$ cat src/rtl/uart_pkg.sv
// Shared UART definitions: FSM state encoding, bit-period helper and
// framing constants. Used by the transmitter and by the receiver.
package uart_pkg;

  typedef enum logic [2:0] {
    IDLE,
    START,
    DATA,
    PARITY,
    STOP
  } uart_state_t;

  localparam int   DATA_BITS  = 8;
  localparam logic IDLE_LEVEL = 1'b1;

  // Clock cycles per serial bit, integer-truncated.
  function automatic int clks_per_bit(input int clock_freq, input int baud_rate);
    return clock_freq / baud_rate;
  endfunction

endpackage

$ cat src/rtl/uart_baud_gen.sv
// Bit-period counter.
//   clk, rst     : clock, synchronous active-high reset
//   restart      : holds the counter at 0 (period starts on the first cycle
//                  after restart drops)
//   half         : use a half bit period (mid-bit sampling in a receiver)
//   count        : cycle index within the current period
//   bit_done     : one-cycle pulse on the last cycle of each period
module uart_baud_gen #(
  parameter int CLKS_PER_BIT = 5208
) (
  input  logic        clk,
  input  logic        rst,
  input  logic        restart,
  input  logic        half,
  output logic [15:0] count,
  output logic        bit_done
);

  localparam logic [15:0] FULL_LAST = 16'(CLKS_PER_BIT - 1);
  localparam logic [15:0] HALF_LAST = 16'(CLKS_PER_BIT / 2 - 1);

  logic [15:0] last;

  assign last = half ? HALF_LAST : FULL_LAST;
  // >= so that switching to the half period mid-count still terminates.
  assign bit_done = !restart && (count >= last);

  always_ff @(posedge clk) begin
    if (rst || restart)     count <= '0;
    else if (count >= last) count <= '0;
    else                    count <= count + 16'd1;
  end

endmodule

$ cat src/rtl/uart_transmitter.sv
// UART transmitter: one byte per valid/ready handshake, serialised as
// start bit, 8 data bits LSB-first, optional parity bit, 1 or 2 stop bits.
//   clk, rst      : clock, synchronous active-high reset
//   enable        : gates acceptance of new frames only
//   tx_data       : byte, latched on handshake
//   tx_valid      : tx_data valid
//   tx_ready      : idle and enabled (combinational)
//   Tx            : registered serial line, idle high
//   busy          : frame in flight
//   bits_sent     : index of the bit on Tx (0 start, 1..8 data, 9 parity, then stop)
//   BAUD_counter  : cycle index within the current bit
module uart_transmitter
  import uart_pkg::*;
#(
  parameter int BAUD_RATE  = 9600,
  parameter int CLOCK_FREQ = 50000000,
  parameter int PARITY_EN  = 1,
  parameter int PARITY_ODD = 0,
  parameter int STOP_BITS  = 1
) (
  input  logic        clk,
  input  logic        rst,
  input  logic        enable,
  input  logic [7:0]  tx_data,
  input  logic        tx_valid,
  output logic        tx_ready,
  output logic        Tx,
  output logic        busy,
  output logic [3:0]  bits_sent,
  output logic [15:0] BAUD_counter
);

  localparam int CPB = clks_per_bit(CLOCK_FREQ, BAUD_RATE);

  if (CPB < 2 || CPB > 65535) begin : g_bad_cpb
    $error("uart_transmitter: CLOCK_FREQ/BAUD_RATE must be in 2..65535");
  end
  if (STOP_BITS != 1 && STOP_BITS != 2) begin : g_bad_stop
    $error("uart_transmitter: STOP_BITS must be 1 or 2");
  end

  uart_state_t state_q, state_d;
  logic [7:0]  shift_q, shift_d;
  logic        par_q, par_d;
  logic        tx_q, tx_d;
  logic [3:0]  bits_q, bits_d;
  logic        stop_q, stop_d;
  logic        bit_done;
  logic        xfer;

  uart_baud_gen #(.CLKS_PER_BIT(CPB)) u_baud (
    .clk      (clk),
    .rst      (rst),
    .restart  (state_q == IDLE),
    .half     (1'b0),
    .count    (BAUD_counter),
    .bit_done (bit_done)
  );

  // rst is folded in so ready stays low while reset is held.
  assign tx_ready  = (state_q == IDLE) && enable && !rst;
  assign xfer      = tx_valid && tx_ready;
  assign Tx        = tx_q;
  assign busy      = (state_q != IDLE);
  assign bits_sent = bits_q;

  always_ff @(posedge clk) begin
    if (rst) begin
      state_q <= IDLE;
      shift_q <= '0;
      par_q   <= 1'b0;
      tx_q    <= IDLE_LEVEL;
      bits_q  <= '0;
      stop_q  <= 1'b0;
    end else begin
      state_q <= state_d;
      shift_q <= shift_d;
      par_q   <= par_d;
      tx_q    <= tx_d;
      bits_q  <= bits_d;
      stop_q  <= stop_d;
    end
  end

  // Tx is registered, so each transition loads the level of the bit that
  // the next state will present.
  always_comb begin
    state_d = state_q;
    shift_d = shift_q;
    par_d   = par_q;
    tx_d    = tx_q;
    bits_d  = bits_q;
    stop_d  = stop_q;
    unique case (state_q)
      IDLE: begin
        tx_d   = IDLE_LEVEL;
        bits_d = '0;
        if (xfer) begin
          shift_d = tx_data;
          par_d   = (^tx_data) ^ 1'(PARITY_ODD);
          tx_d    = 1'b0;
          state_d = START;
        end
      end
      START: begin
        if (bit_done) begin
          tx_d    = shift_q[0];
          bits_d  = bits_q + 4'd1;
          state_d = DATA;
        end
      end
      DATA: begin
        if (bit_done) begin
          shift_d = shift_q >> 1;
          bits_d  = bits_q + 4'd1;
          if (bits_q == 4'(DATA_BITS)) begin
            if (PARITY_EN != 0) begin
              tx_d    = par_q;
              state_d = PARITY;
            end else begin
              tx_d    = IDLE_LEVEL;
              stop_d  = 1'b0;
              state_d = STOP;
            end
          end else begin
            tx_d = shift_q[1];
          end
        end
      end
      PARITY: begin
        if (bit_done) begin
          tx_d    = IDLE_LEVEL;
          bits_d  = bits_q + 4'd1;
          stop_d  = 1'b0;
          state_d = STOP;
        end
      end
      STOP: begin
        if (bit_done) begin
          tx_d = IDLE_LEVEL;
          if (stop_q == 1'(STOP_BITS - 1)) begin
            bits_d  = '0;
            state_d = IDLE;
          end else begin
            stop_d = stop_q + 1'b1;
            bits_d = bits_q + 4'd1;
          end
        end
      end
      default: begin
        tx_d    = IDLE_LEVEL;
        state_d = IDLE;
      end
    endcase
  end

endmodule
$ cat config.mk
export PLATFORM = ihp-sg13g2
export DESIGN_NAME = uart_transmitter
export DESIGN_NICKNAME = d
export VERILOG_FILES = /design/src/rtl/uart_pkg.sv /design/src/rtl/uart_baud_gen.sv /design/src/rtl/uart_transmitter.sv
export SDC_FILE = /design/constraint.sdc
export NUM_CORES = 1
export LEC_CHECK = 0
export ABC_CLOCK_PERIOD_IN_PS = 1550
export BUFFER_PORTS_ARGS = -buffer_cell sg13g2_buf_1
export CORE_MARGIN = 25
export CORE_UTILIZATION = 55
export CTS_CLUSTER_SIZE = 7
export DETAILED_ROUTE_END_ITERATION = 8
export HOLD_SLACK_MARGIN = 0.1
export PLACE_DENSITY = 0.92
export SYNTH_ARGS = -nofsm -noshare
export SYNTH_HDL_FRONTEND = slang
export SYNTH_SLANG_ARGS = --single-unit
$ cat constraint.sdc
create_clock -name clk -period 1.55 [get_ports clk]
set_input_delay 0.0775 -clock clk [delete_from_list [all_inputs] [get_ports clk]]
set_output_delay 0.0775 -clock clk [all_outputs]
set_load 0.005 [all_outputs]
# Word level (Yosys, flattened, before mapping)
# Cells that the tools add are included.
[op_classes]
n_mux = 25
reduce_logical = 22
add_sub_neg = 3
n_eq_ne = 14
magnitude_cmp = 1
[ops]
columns = ["op", "n"]
rows = [
  ["3-bit two-way mux", 7],
  ["16-bit by 1-bit adder with 16-bit output (second input constant)", 1],
  ["16-bit by 13-bit greater-or-equal comparator with 1-bit output (second input constant)", 1],
  ["8-bit two-way mux", 2],
  ["8-bit case mux with 2 select lines", 1],
  ["3-bit case mux with 5 select lines", 1],
  ["2-bit != test (second input constant)", 7],
  ["4-bit two-way mux", 3],
  ["4-bit case mux with 3 select lines", 1],
  ["3-bit AND reduction", 4],
  ["1-bit two-way mux", 8],
  ["8-bit XOR reduction", 1],
  ["7-bit AND reduction", 1],
  ["3-bit by 2-bit equality test with 1-bit output (second input constant)", 2],
  ["3-bit nonzero test", 2],
  ["4-bit by 1-bit adder with 4-bit output (second input constant)", 1],
  ["4-bit equality test (second input constant)", 1],
  ["1-bit logical AND", 4],
  ["2-bit by 1-bit != test with 1-bit output (second input constant)", 2],
  ["1-bit case mux with 4 select lines", 1],
  ["2-bit nonzero test", 2],
  ["2-bit OR reduction", 2],
  ["3-bit by 1-bit equality test with 1-bit output (second input constant)", 1],
  ["3-bit equality test (second input constant)", 1],
  ["7 further kinds", 8],
]
[totals]
wordCells = 72
output_inout_bits = 23
register_bits = 34
in_bits = 12

# Logic depth before layout (Yosys ltp)
# Gate-level depths: netlist (run 1).
[depth]
word_depth = 6
mapped_depth = 8
mapped_depth_nobuf = 6

# Modules after synthesis
# A second synthesis (run 1) with hierarchy kept.
[unflattened]
cells_unflattened = 205
area_unflattened_um2 = 3391.0
[modules_own_cells]
columns = ["mod", "n_inst", "cells_per_inst", "area_each_um2", "seq_area_each_um2"]
rows = [
  ["uart_transmitter", 1, 125, 1975.8, 832.8],
  ["uart_baud_gen", 1, 80, 1415.2, 783.8],
]

# Least setup slack after synthesis (run 1)
# No wires, ideal clock.
[synth_path]
kind = "reg-to-reg"
start = "register u_baud.count[0]"
end = "register shift_q[0]"
t_required_ps = 1408
setup_time_ps = 142
period_less_slack_ps = 1225
path_buffers = 1
path_slack_ps = 325
path_stages_with_launch = 7
arrival_time_ps = 1083
path_cell_list = "dfrbpq_1 -> nand3_1 -> buf_4 -> a221oi_1 -> nor2_2 -> nor4_2 -> a221oi_1"
[synth_between]
elab_chain_len = 4
[synth_lines]
columns = ["item", "line", "text"]
rows = [
  ["start: declaration", "uart_baud_gen.sv:15", "output logic [15:0] count,"],
  ["start signal: assignment", "uart_baud_gen.sv:31", "else count <= count + 16'd1;"],
  ["16-bit by 13-bit greater-or-equal comparator with 1-bit output", "uart_baud_gen.sv:26", "assign bit_done = !restart && (count >= last);"],
  ["1-bit logical AND", "uart_baud_gen.sv:26", ""],
  ["2-bit != test (no line)", "n/a", ""],
  ["3-bit AND reduction (no line)", "n/a", ""],
  ["end signal: assignment", "uart_transmitter.sv:77", "shift_q <= shift_d;"],
  ["end: declaration", "uart_transmitter.sv:43", "logic [7:0] shift_q, shift_d;"],
]
# No other way between the ends.
# A chain may end at the register's enable or synchronous reset.

# Worst setup path after layout (run 1)
[layout_path]
start = "register u_baud.count[8]"
end = "register u_baud.count[8]"
[layout_between]
elab_chain_len = 2
elab_cells_between_ends = 3
cone_classes = "add/sub: 1; order compare: 1; reduce/logical: 1"
[layout_lines]
columns = ["item", "line", "text"]
rows = [
  ["16-bit by 13-bit greater-or-equal comparator with 1-bit output", "uart_baud_gen.sv:30", "else if (count >= last) count <= '0;"],
  ["2-bit OR reduction (no line)", "n/a", ""],
]
# Several ways; a longest one is shown, not always the timed one.

==> summary.txt, run 1 <==
Final layout
  – Diode count: 0
  – Area growth, synth to finish: 24.77%
  – Non-Filler Instances: 280
  – Final Net Count: 287
  – Layout cell share with drive strength beyond 1: 0.04643
  – Fin area: 0.003903 mm^2

Synthesis
  – Synth Warn #: 1
  – Mapped Cells: 189
  – Mean post-synth cell area: 16.55 um^2
  – Mapped Area: 0.003128 mm^2
  – Yosys cell types: 31
  – Sequential fraction of the synthesis area: 0.5168
  – Top_reg_cell synth: dfrbpq_1
  – Synth top area share: 0.5168
  – Leading area contributor after synthesis: dfrbpq_1
  – Top post-synthesis cells by area: dfrbpq_1 (52%), xnor2_1 (6.0%), o21ai_1 (5.5%)
  – Synthesis-stage register bit count: 33

Floorplan
  – Core area: 0.005378 mm^2
  – Row count: 19
  – Area of the die: 0.01573 mm^2
  – Die width: 125.4 um
  – Starting Density: 0.5816
  – Die Span Y: 125.4 um
  – TAP cells: 0
  – I/O pin total: 35

Placed design
  – DP Cell Count: 256
  – DP Wirelength: 4.448 mm
  – Post-Place Cell Area: 0.003603 mm^2
  – # port buffers: 34
  – GP Congestion: 0.4939

Drt
  – Via count: 1,531
  – Initial DRC count: 128
  – Router iterations before antenna repair: 4
  – ANT nets after route: 0
  – Number of vias per cell: 5.468
  – Wire length on Metal3: 2.477 mm
  – Metal4 WL post-DR: 240 um
  – Wl on Metal2: 3.252 mm
  – Post-Route WL: 5.970 mm
  – DRC Markers: 0
  – DR WL/cell: 21.32 um

STA
  – Sum of negative setup slack: 0 ps
  – Fin. Hold Viols: 0
  – Crit path time final: 1398 ps
  – Final slew viol count: 0
  – Max_slew headroom: 0.8509
  – # setup viols final: 0
  – RSZ-0062 raised after global routing: no
  – Max Fclk: 715.4 MHz
  – Tcrit/Tclk final: 0.9018
  – Fin Clk Skew: 8.708 ps
  – Max-fanout violation count: 0
  – Worst-Margin Slew: 373.9 ps

Critical path
  – CP max FO: 7
  – Worst Setup Start Kind: register
  – Critical path class: reg2reg
  – Worst endpoint required time: 1640 ps
  – CP arrival: 1490 ps
  – Critical Path End Type: register

CTS
  – Clk root buf: buf_4
  – H-tree levels: 3
  – Clock Pin Slew Worst Setup and Hold Paths: 40 ps
  – Post-CTS setup buffer count: 0
  – CTS tree: built
  – Cts bufs inserted: 9
  – Clock Tree Buf Depth: 2
  – # clock sinks: 33
  – Clk Latency, worst-skew pair: 220 ps

Pwr
  – Sw Pwr: 0.3056 mW
  – Power share of the sequential group: 0.674
  – Comb pwr share: 0.075
  – Internal power: 1.465 mW
  – Sw Share: 0.1726
  – P_leak: 111.7 nW
  – Max VDD drop: 5.143 mV
  – PwrDens: 453.6 mW/mm^2
  – Clock power frac: 0.251

Worst hold path
  – Worst min-delay path category: in2reg

Global route
  – First-pass GRT wire length: 9.468 mm
  – Total GRT Usage: 0.05548
  – Largest net degree at the start of global routing: 9
  – GRT overflow: 0
  – Vias in the first global route: 1,509
  – Number of antenna violations at the first check in global routing: 0

Run
  – Max-cap violations: 0

Run status
  – Status: finished, final reports clean
==> cell type report <==
cell class	instances	area, um^2
clock inverters	7	38.10
fillers	248	1475
repair buffers	48	420.9
clock buffers	9	130.6
multi-input cells	129	1337
tie cells	36	261.3
inverters	18	97.98
flip-flops and latches	33	1617
==> registers in the layout, indices dropped and copies added (netlist names) <==
register	cells
u_baud.count	16
bits_sent	4
state_q	3
shift_q	8
Tx	1
par_q	1
==> Yosys cell counts (2+ instances only) <==
master,n
xor2_1,6
nor2b_1,2
buf_1,4
nand3_1,8
or3_2,2
nor4_1,3
nand2_1,14
a21o_1,3
or2_1,2
xnor2_1,13
nor2_1,19
a221oi_1,9
or4_1,2
nand4_1,2
and2_1,2
nor3_1,7
a21oi_1,9
o21ai_1,19
dfrbpq_1,33
inv_1,18
buf_2,2
==> cells by family (layout without fill, tap and decap cells) <==
logic type      Yosys count  after routing  synth area share
other cells               2             36          0.004640
xor+xnor                 19             19           0.08817
mux                       1              1          0.005801
compound gates           41             41            0.1386
flops                    33             33            0.5168
buf+inv                  25             82           0.05104
simple gates             68             68            0.1949
==> timing repair <==
| action | 4_1_cts | 5_1_grt |
|---|---|---|
| gates resized for setup | 0 | 0 |
| hold endpoints to repair | 9 | 0 |
| hold buffers | 8 | 0 |
==> power groups by stage <==
stage | combinational, mW | sequential [mW] | clock [mW]
after floorplan | 0.0845 | 1.20 | 0
after global routing | 0.148 | 1.19 | 0.503
after detailed placement | 0.116 | 1.21 | 0
final | 0.133 | 1.19 | 0.444
after CTS | 0.129 | 1.19 | 0.460
after global placement | 0.113 | 1.21 | 0
==> stage by stage <==
step           utilization  power, mW  setup WS, ps  hold slack (ps)
2_1_floorplan            -      1.287         324.5            130.2
3_3_place_gp        0.6700      1.318         207.4            291.0
3_5_place_dp        0.6700      1.323         147.2            296.0
4_1_cts             0.7257      1.783         132.2            102.7
5_1_grt             0.7257      1.845         3.432            123.3
6_report            0.7257      1.770         152.2            112.0
==> worst paths after layout <==
check | slack [ps] | cells after the start | from | end
setup / recovery | 150 | 6 | u_baud.count[8] | u_baud.count[8]
hold / removal | 110 | 3 | tx_data[7] | shift_q[7]
setup reg to reg | 150 | 6 | u_baud.count[8] | u_baud.count[8]
hold reg to reg | 310 | 2 | shift_q[7] | shift_q[6]
==> layout by cell type (no fill, tap or decap) <==
| cell type | n |
|---|---|
| a221oi_1 | 9 |
| or3_2 | 2 |
| and2_1 | 2 |
| nand2b_1 | 1 |
| nor2_2 | 1 |
| tielo | 3 |
| and3_1 | 1 |
| nand2_1 | 14 |
| or2_1 | 2 |
| buf_4 | 9 |
| tiehi | 33 |
| nor3_1 | 7 |
| nand3_1 | 8 |
| mux2_1 | 1 |
| xnor2_1 | 13 |
| or4_1 | 2 |
| a21o_1 | 3 |
| nand4_1 | 2 |
| a21oi_1 | 9 |
| nor2_1 | 19 |
| xor2_1 | 6 |
| nor2b_1 | 2 |
| dlygate4sd3_1 | 8 |
| o21ai_1 | 19 |
| nor4_1 | 3 |
| inv_1 | 25 |
| nor4_2 | 1 |
| dfrbpq_1 | 33 |
| nand3b_1 | 1 |
| buf_1 | 40 |
| a22oi_1 | 1 |
==> routing by layer <==
layer | track usage | part of all wire
Metal4 | 0 | 0.040
Metal5 | 0 | 0
Metal3 | 0.07828 | 0.41
Metal2 | 0.1524 | 0.54
==> worst max-delay path, stage by stage (launching register included) <==
cell	delay (ps)
dfrbpq_1	220
nor4_1	190
o21ai_1	170
nor2_2	110
nand3_1	280
buf_1	210
nor2_1	90
Note: power is estimated with default switching activity, not from simulation.
==> run 2: changes to the inputs <==
--- a/config.mk
+++ b/config.mk
@@ -13,6 +13,7 @@
 export DETAILED_ROUTE_END_ITERATION = 8
 export HOLD_SLACK_MARGIN = 0.1
 export PLACE_DENSITY = 0.92
+export SETUP_SLACK_MARGIN = 0.5
 export SYNTH_ARGS = -nofsm -noshare
 export SYNTH_HDL_FRONTEND = slang
 export SYNTH_SLANG_ARGS = --single-unit
==> summary.txt, run 2 (same netlist as run 1, synthesis figures left out) <==
STA
  – RSZ-0062 raised after global routing: yes
  – Fin Clk Skew: 8.608 ps
  – Max_slew headroom: 0.8894
  – Worst-Margin Slew: 277.3 ps
  – # setup viols final: 0
  – Max-fanout violation count: 0
  – Max Fclk: 807.0 MHz
  – Tcrit/Tclk final: 0.7995
  – Final slew viol count: 0
  – Sum of negative setup slack: 0 ps
  – Fin. Hold Viols: 0
  – Crit path time final: 1239 ps

Critical path
  – Cell-by-cell trace of the critical path: nor4_2, o21ai_1, nor2_2, nand3_1, buf_4, buf_8, nor2_1
  – Worst Setup Start Kind: register
  – Worst path bufs/invs: 2
  – Critical path class: reg2reg
  – Top cell family by delay on the critical path: simple AND/OR/NAND/NOR gates
  – Critical path's slowest cell: dfrbpq_2
  – CP arrival: 1330 ps
  – Critical Path End Type: register
  – Worst endpoint required time: 1640 ps
  – Largest stage delay on the critical path: 210 ps
  – CP max FO: 5

Floorplan
  – Starting Density: 0.5816
  – I/O pin total: 35
  – Row count: 19
  – Core area: 0.005378 mm^2
  – Area of the die: 0.01573 mm^2
  – Die width: 125.4 um
  – Die Span Y: 125.4 um
  – TAP cells: 0

Drt
  – DRC Markers: 0
  – Post-Route WL: 7.296 mm
  – Via count: 1,699
  – Number of vias per cell: 5.607
  – DR WL/cell: 24.08 um
  – Router iterations before antenna repair: 4
  – ANT nets after route: 0
  – Initial DRC count: 195

Global route
  – Largest net degree at the start of global routing: 9
  – Total GRT Usage: 0.06293
  – Vias in the first global route: 1,659
  – GRT overflow: 0
  – Number of antenna violations at the first check in global routing: 0
  – GR Util Metal3: 0.07760
  – GR Util Metal2: 0.1860
  – Metal4 usage: 0.001471
  – First-pass GRT wire length: 10.78 mm
  – GR peak layer: Metal2

CTS
  – H-tree levels: 3
  – # clock sinks: 33
  – Clk Latency, worst-skew pair: 220 ps
  – Cts bufs inserted: 9
  – Clock Tree Buf Depth: 2
  – Clock Pin Slew Worst Setup and Hold Paths: 50 ps
  – CTS tree: built
  – Clk root buf: buf_4

Final layout
  – Area growth, synth to finish: 36.66%
  – Commonest non-fill, non-tap cells in the layout: buf_1 (56), tiehi (33), inv_1 (24), dfrbpq_1 (21), o21ai_1 (19)
  – Diode count: 0
  – Fill count: 228
  – Final Net Count: 310
  – Multi-input logic area: 0.001442 mm^2
  – Layout cell share with drive strength beyond 1: 0.1848
  – Register area: 0.001638 mm^2
  – Non-Filler Instances: 303
  – Register bank with the most flops: u_baud.count
  – Commonest non-fill, non-tap cell in the layout: buf_1
  – Max FFs per register: 16

Pwr
  – Max VDD drop: 3.699 mV
  – P_leak: 94.22 nW
  – PwrDens: 417.0 mW/mm^2

Run status
  – Status: finished, final reports clean

Placed design
  – DP Cell Count: 258
  – DP Wirelength: 4.627 mm
  – # port buffers: 34
  – GP Congestion: 0.5013

Run
  – Max-cap violations: 0

Worst hold path
  – Worst min-delay path category: in2reg
-- run 2: final cells by class --
class                   count  area share
clock inverters             7    0.008913
multi-input cells         129      0.3374
repair buffers             71      0.1553
tie cells                  36     0.06112
flip-flops and latches     33      0.3833
clock buffers               9     0.03056
inverters                  18     0.02334
-- run 2: through the flow --
step	utilization	power, mW	setup slack [ps]	hold slack [ps]	instance area (um^2)
floorplan	-	1.288	351.1	130.2	3387
global placement	0.6751	1.320	201.7	260.3	3631
detailed placement	0.6751	1.324	145.1	266.9	3631
CTS	0.7675	1.773	386.0	100.7	4128
global route	0.7949	1.854	191.7	113.8	4275
finish	0.7949	1.783	310.8	104.0	4275
-- run 2: tightest hold or removal path, delay by kind of cell --
kind,cells,cell delay [ps]
buffers and inverters,1,70
AO/OA/AOI/OAI,2,140
-- run 2: path summary, 6_finish.rpt --
kind                     from          endpoint  slack, ps  depth (start not counted)
max reg2reg  u_baud.count[11]  u_baud.count[11]        310                          7
min reg2reg        shift_q[3]        shift_q[2]        310                          2
max          u_baud.count[11]  u_baud.count[11]        310                          7
min                tx_data[7]        shift_q[7]        100                          3
-- run 2: metal layers --
metal | routed length, um | vias up
Metal3 | 2571 | 77
Metal5 | 0 | -
Metal2 | 4152 | 759
Metal4 | 573 | 0
Metal1 | - | 863
-- run 2: power breakdown --
group	switching, mW	total, mW	internal (mW)
logic	0.0832	0.145	0.0617
registers	0.0106	1.20	1.18
clock network	0.216	0.442	0.226
-- run 2: repair_timing --
item	4_1_cts	5_1_grt
pin swaps	17	11
hold buffers	7	0
resized for setup	22	20
cloned	0	0
setup buffers	18	4
setup endpoints to repair	29	29
hold endpoints to repair	7	0
==> run 3: changes to the inputs <==
--- a/config.mk
+++ b/config.mk
@@ -5,7 +5,7 @@
 export SDC_FILE = /design/constraint.sdc
 export NUM_CORES = 1
 export LEC_CHECK = 0
-export ABC_CLOCK_PERIOD_IN_PS = 1550
+export ABC_CLOCK_PERIOD_IN_PS = 1250
 export BUFFER_PORTS_ARGS = -buffer_cell sg13g2_buf_1
 export CORE_MARGIN = 25
 export CORE_UTILIZATION = 55
==> constraint.sdc (replaced) <==
create_clock -name clk -period 1.25 [get_ports clk]
set_input_delay 0.0625 -clock clk [delete_from_list [all_inputs] [get_ports clk]]
set_output_delay 0.0625 -clock clk [all_outputs]
set_load 0.005 [all_outputs]
==> summary.txt, run 3 (same netlist as run 1, synthesis figures left out) <==
Worst hold path
  – Worst min-delay path category: in2reg

CTS
  – CTS tree: built
  – Cts bufs inserted: 9
  – # clock sinks: 33
  – Clk root buf: buf_4
  – H-tree levels: 3
  – Clock Pin Slew Worst Setup and Hold Paths: 40 ps
  – Clk Latency, worst-skew pair: 230 ps
  – Clock Tree Buf Depth: 2

Global route
  – First-pass GRT wire length: 11.23 mm
  – GRT overflow: 0
  – Largest net degree at the start of global routing: 9
  – Total GRT Usage: 0.06486
  – Vias in the first global route: 1,767
  – Number of antenna violations at the first check in global routing: 0

Final layout
  – Commonest non-fill, non-tap cell in the layout: buf_1
  – Fin area: 0.004447 mm^2
  – Layout cell share with drive strength beyond 1: 0.2264
  – Non-Filler Instances: 318
  – Area growth, synth to finish: 42.17%
  – Fill count: 190
  – Register bank with the most flops: u_baud.count
  – Diode count: 0
  – Max FFs per register: 16
  – Final Net Count: 325
  – Commonest non-fill, non-tap cells in the layout: buf_1 (57), tiehi (33), inv_1 (24), o21ai_1 (19), dfrbpq_1 (18)
  – Final core utilization: 0.8269

Critical path
  – Critical path class: reg2reg
  – CP startpoint: u_baud.count[2]
  – CP arrival: 1300 ps
  – Reg2reg start: u_baud.count[2]
  – Worst endpoint required time: 1340 ps
  – R2R Path End: bits_sent[1]
  – Reg2reg setup slack: 40 ps
  – Worst R2R Path Depth: 8
  – Worst Setup EP: bits_sent[1]
  – CP max FO: 4
  – Critical Path End Type: register
  – Worst Setup Start Kind: register

Pwr
  – Sw Pwr: 0.4064 mW
  – Internal power: 1.850 mW
  – Max VDD drop: 4.283 mV
  – Power share of the sequential group: 0.656
  – Comb pwr share: 0.097
  – Power Total: 2.256 mW
  – Sw Share: 0.1801
  – P_leak: 91.84 nW
  – PwrDens: 507.4 mW/mm^2
  – Clock power frac: 0.247

Floorplan
  – Starting Density: 0.5816
  – Row count: 19
  – Core area: 0.005378 mm^2
  – TAP cells: 0
  – Die width: 125.4 um
  – Area of the die: 0.01573 mm^2
  – Die Span Y: 125.4 um
  – I/O pin total: 35

STA
  – Sum of negative setup slack: 0 ps
  – Final slew viol count: 0
  – Fin. Hold Viols: 0
  – Min Hold Slack: 183.5 ps
  – Max-fanout violation count: 0
  – Max Fclk: 827.9 MHz
  – Tcrit/Tclk final: 0.9663
  – RSZ-0062 raised after global routing: yes
  – Max_slew headroom: 0.8897
  – Crit path time final: 1208 ps
  – # setup viols final: 0
  – Final worst slack: 42.07 ps
  – Fin Clk Skew: 9.075 ps
  – Worst-Margin Slew: 276.6 ps

Drt
  – DR top layer: Metal4
  – Wire length on Metal3: 2.809 mm
  – Initial DRC count: 159
  – DRC Markers: 0
  – Metal4 WL post-DR: 757 um
  – Via count: 1,811
  – Router iterations before antenna repair: 4
  – Wl on Metal2: 4.190 mm
  – Number of vias per cell: 5.695
  – Post-Route WL: 7.757 mm
  – ANT nets after route: 0
  – DR WL/cell: 24.39 um

Placed design
  – Post-Place Cell Area: 0.003660 mm^2
  – # port buffers: 34
  – Dpl ws: 14.70 ps
  – DP Wirelength: 4.468 mm
  – DP Cell Count: 260
  – GP Congestion: 0.4976

Run status
  – Status: finished, final reports clean

Run
  – Max-cap violations: 0
run 3: power by group through the flow:
stage / Sequential (mW) / Combinational, mW / Clock (mW)
global placement: 1.50 / 0.142 / 0
global route: 1.48 / 0.240 / 0.625
CTS: 1.48 / 0.191 / 0.557
detailed placement: 1.50 / 0.145 / 0
floorplan: 1.49 / 0.112 / 0
finish: 1.48 / 0.219 / 0.557
run 3: timing repair:
| item | 4_1_cts | 5_1_grt |
|---|---|---|
| setup buffers | 23 | 11 |
| hold buffers | 8 | 0 |
| pin swaps | 17 | 15 |
| gates cloned | 0 | 0 |
| setup endpoints to repair | 32 | 34 |
| resized for setup | 28 | 29 |
| hold endpoints to repair | 8 | 0 |
run 3: how the worst min path moves through the flow:
| stage | start | end | slack (ps) | cells after the start |
|---|---|---|---|---|
| global route | rst | bits_sent[2] | 180 | 3 |
| detailed placement | u_baud.count[0] | u_baud.count[0] | 270 | 1 |
| global placement | u_baud.count[0] | u_baud.count[0] | 260 | 1 |
| CTS | rst | shift_q[7] | 170 | 3 |
| finish | rst | shift_q[7] | 180 | 3 |
| floorplan | rst | bits_sent[2] | 120 | 1 |
run 3: layer usage:
layer	GRT usage	vias up
Metal1	-	888
Metal2	0.1819	806
Metal3	0.08688	117
Metal4	0.002354	0
Metal5	0	-
run 3: area by class of cell:
type	instances	area, um^2	area share
sequential	33	1644	0.3696
clock inverter	7	38.10	0.008568
tie	36	261.3	0.05875
inverter	18	99.79	0.02244
multi-input combinational	129	1452	0.3264
clock buffer	9	130.6	0.02938
timing repair buffer	86	821.9	0.1848
run 3: worst max-delay path, cell delays in order, from the launching register on:
cell	delay, ps
dfrbpq_2	190
nand3_1	120
a221oi_1	160
buf_2	130
nor2_2	60
buf_1	100
buf_1	90
or3_2	160
a21oi_1	60
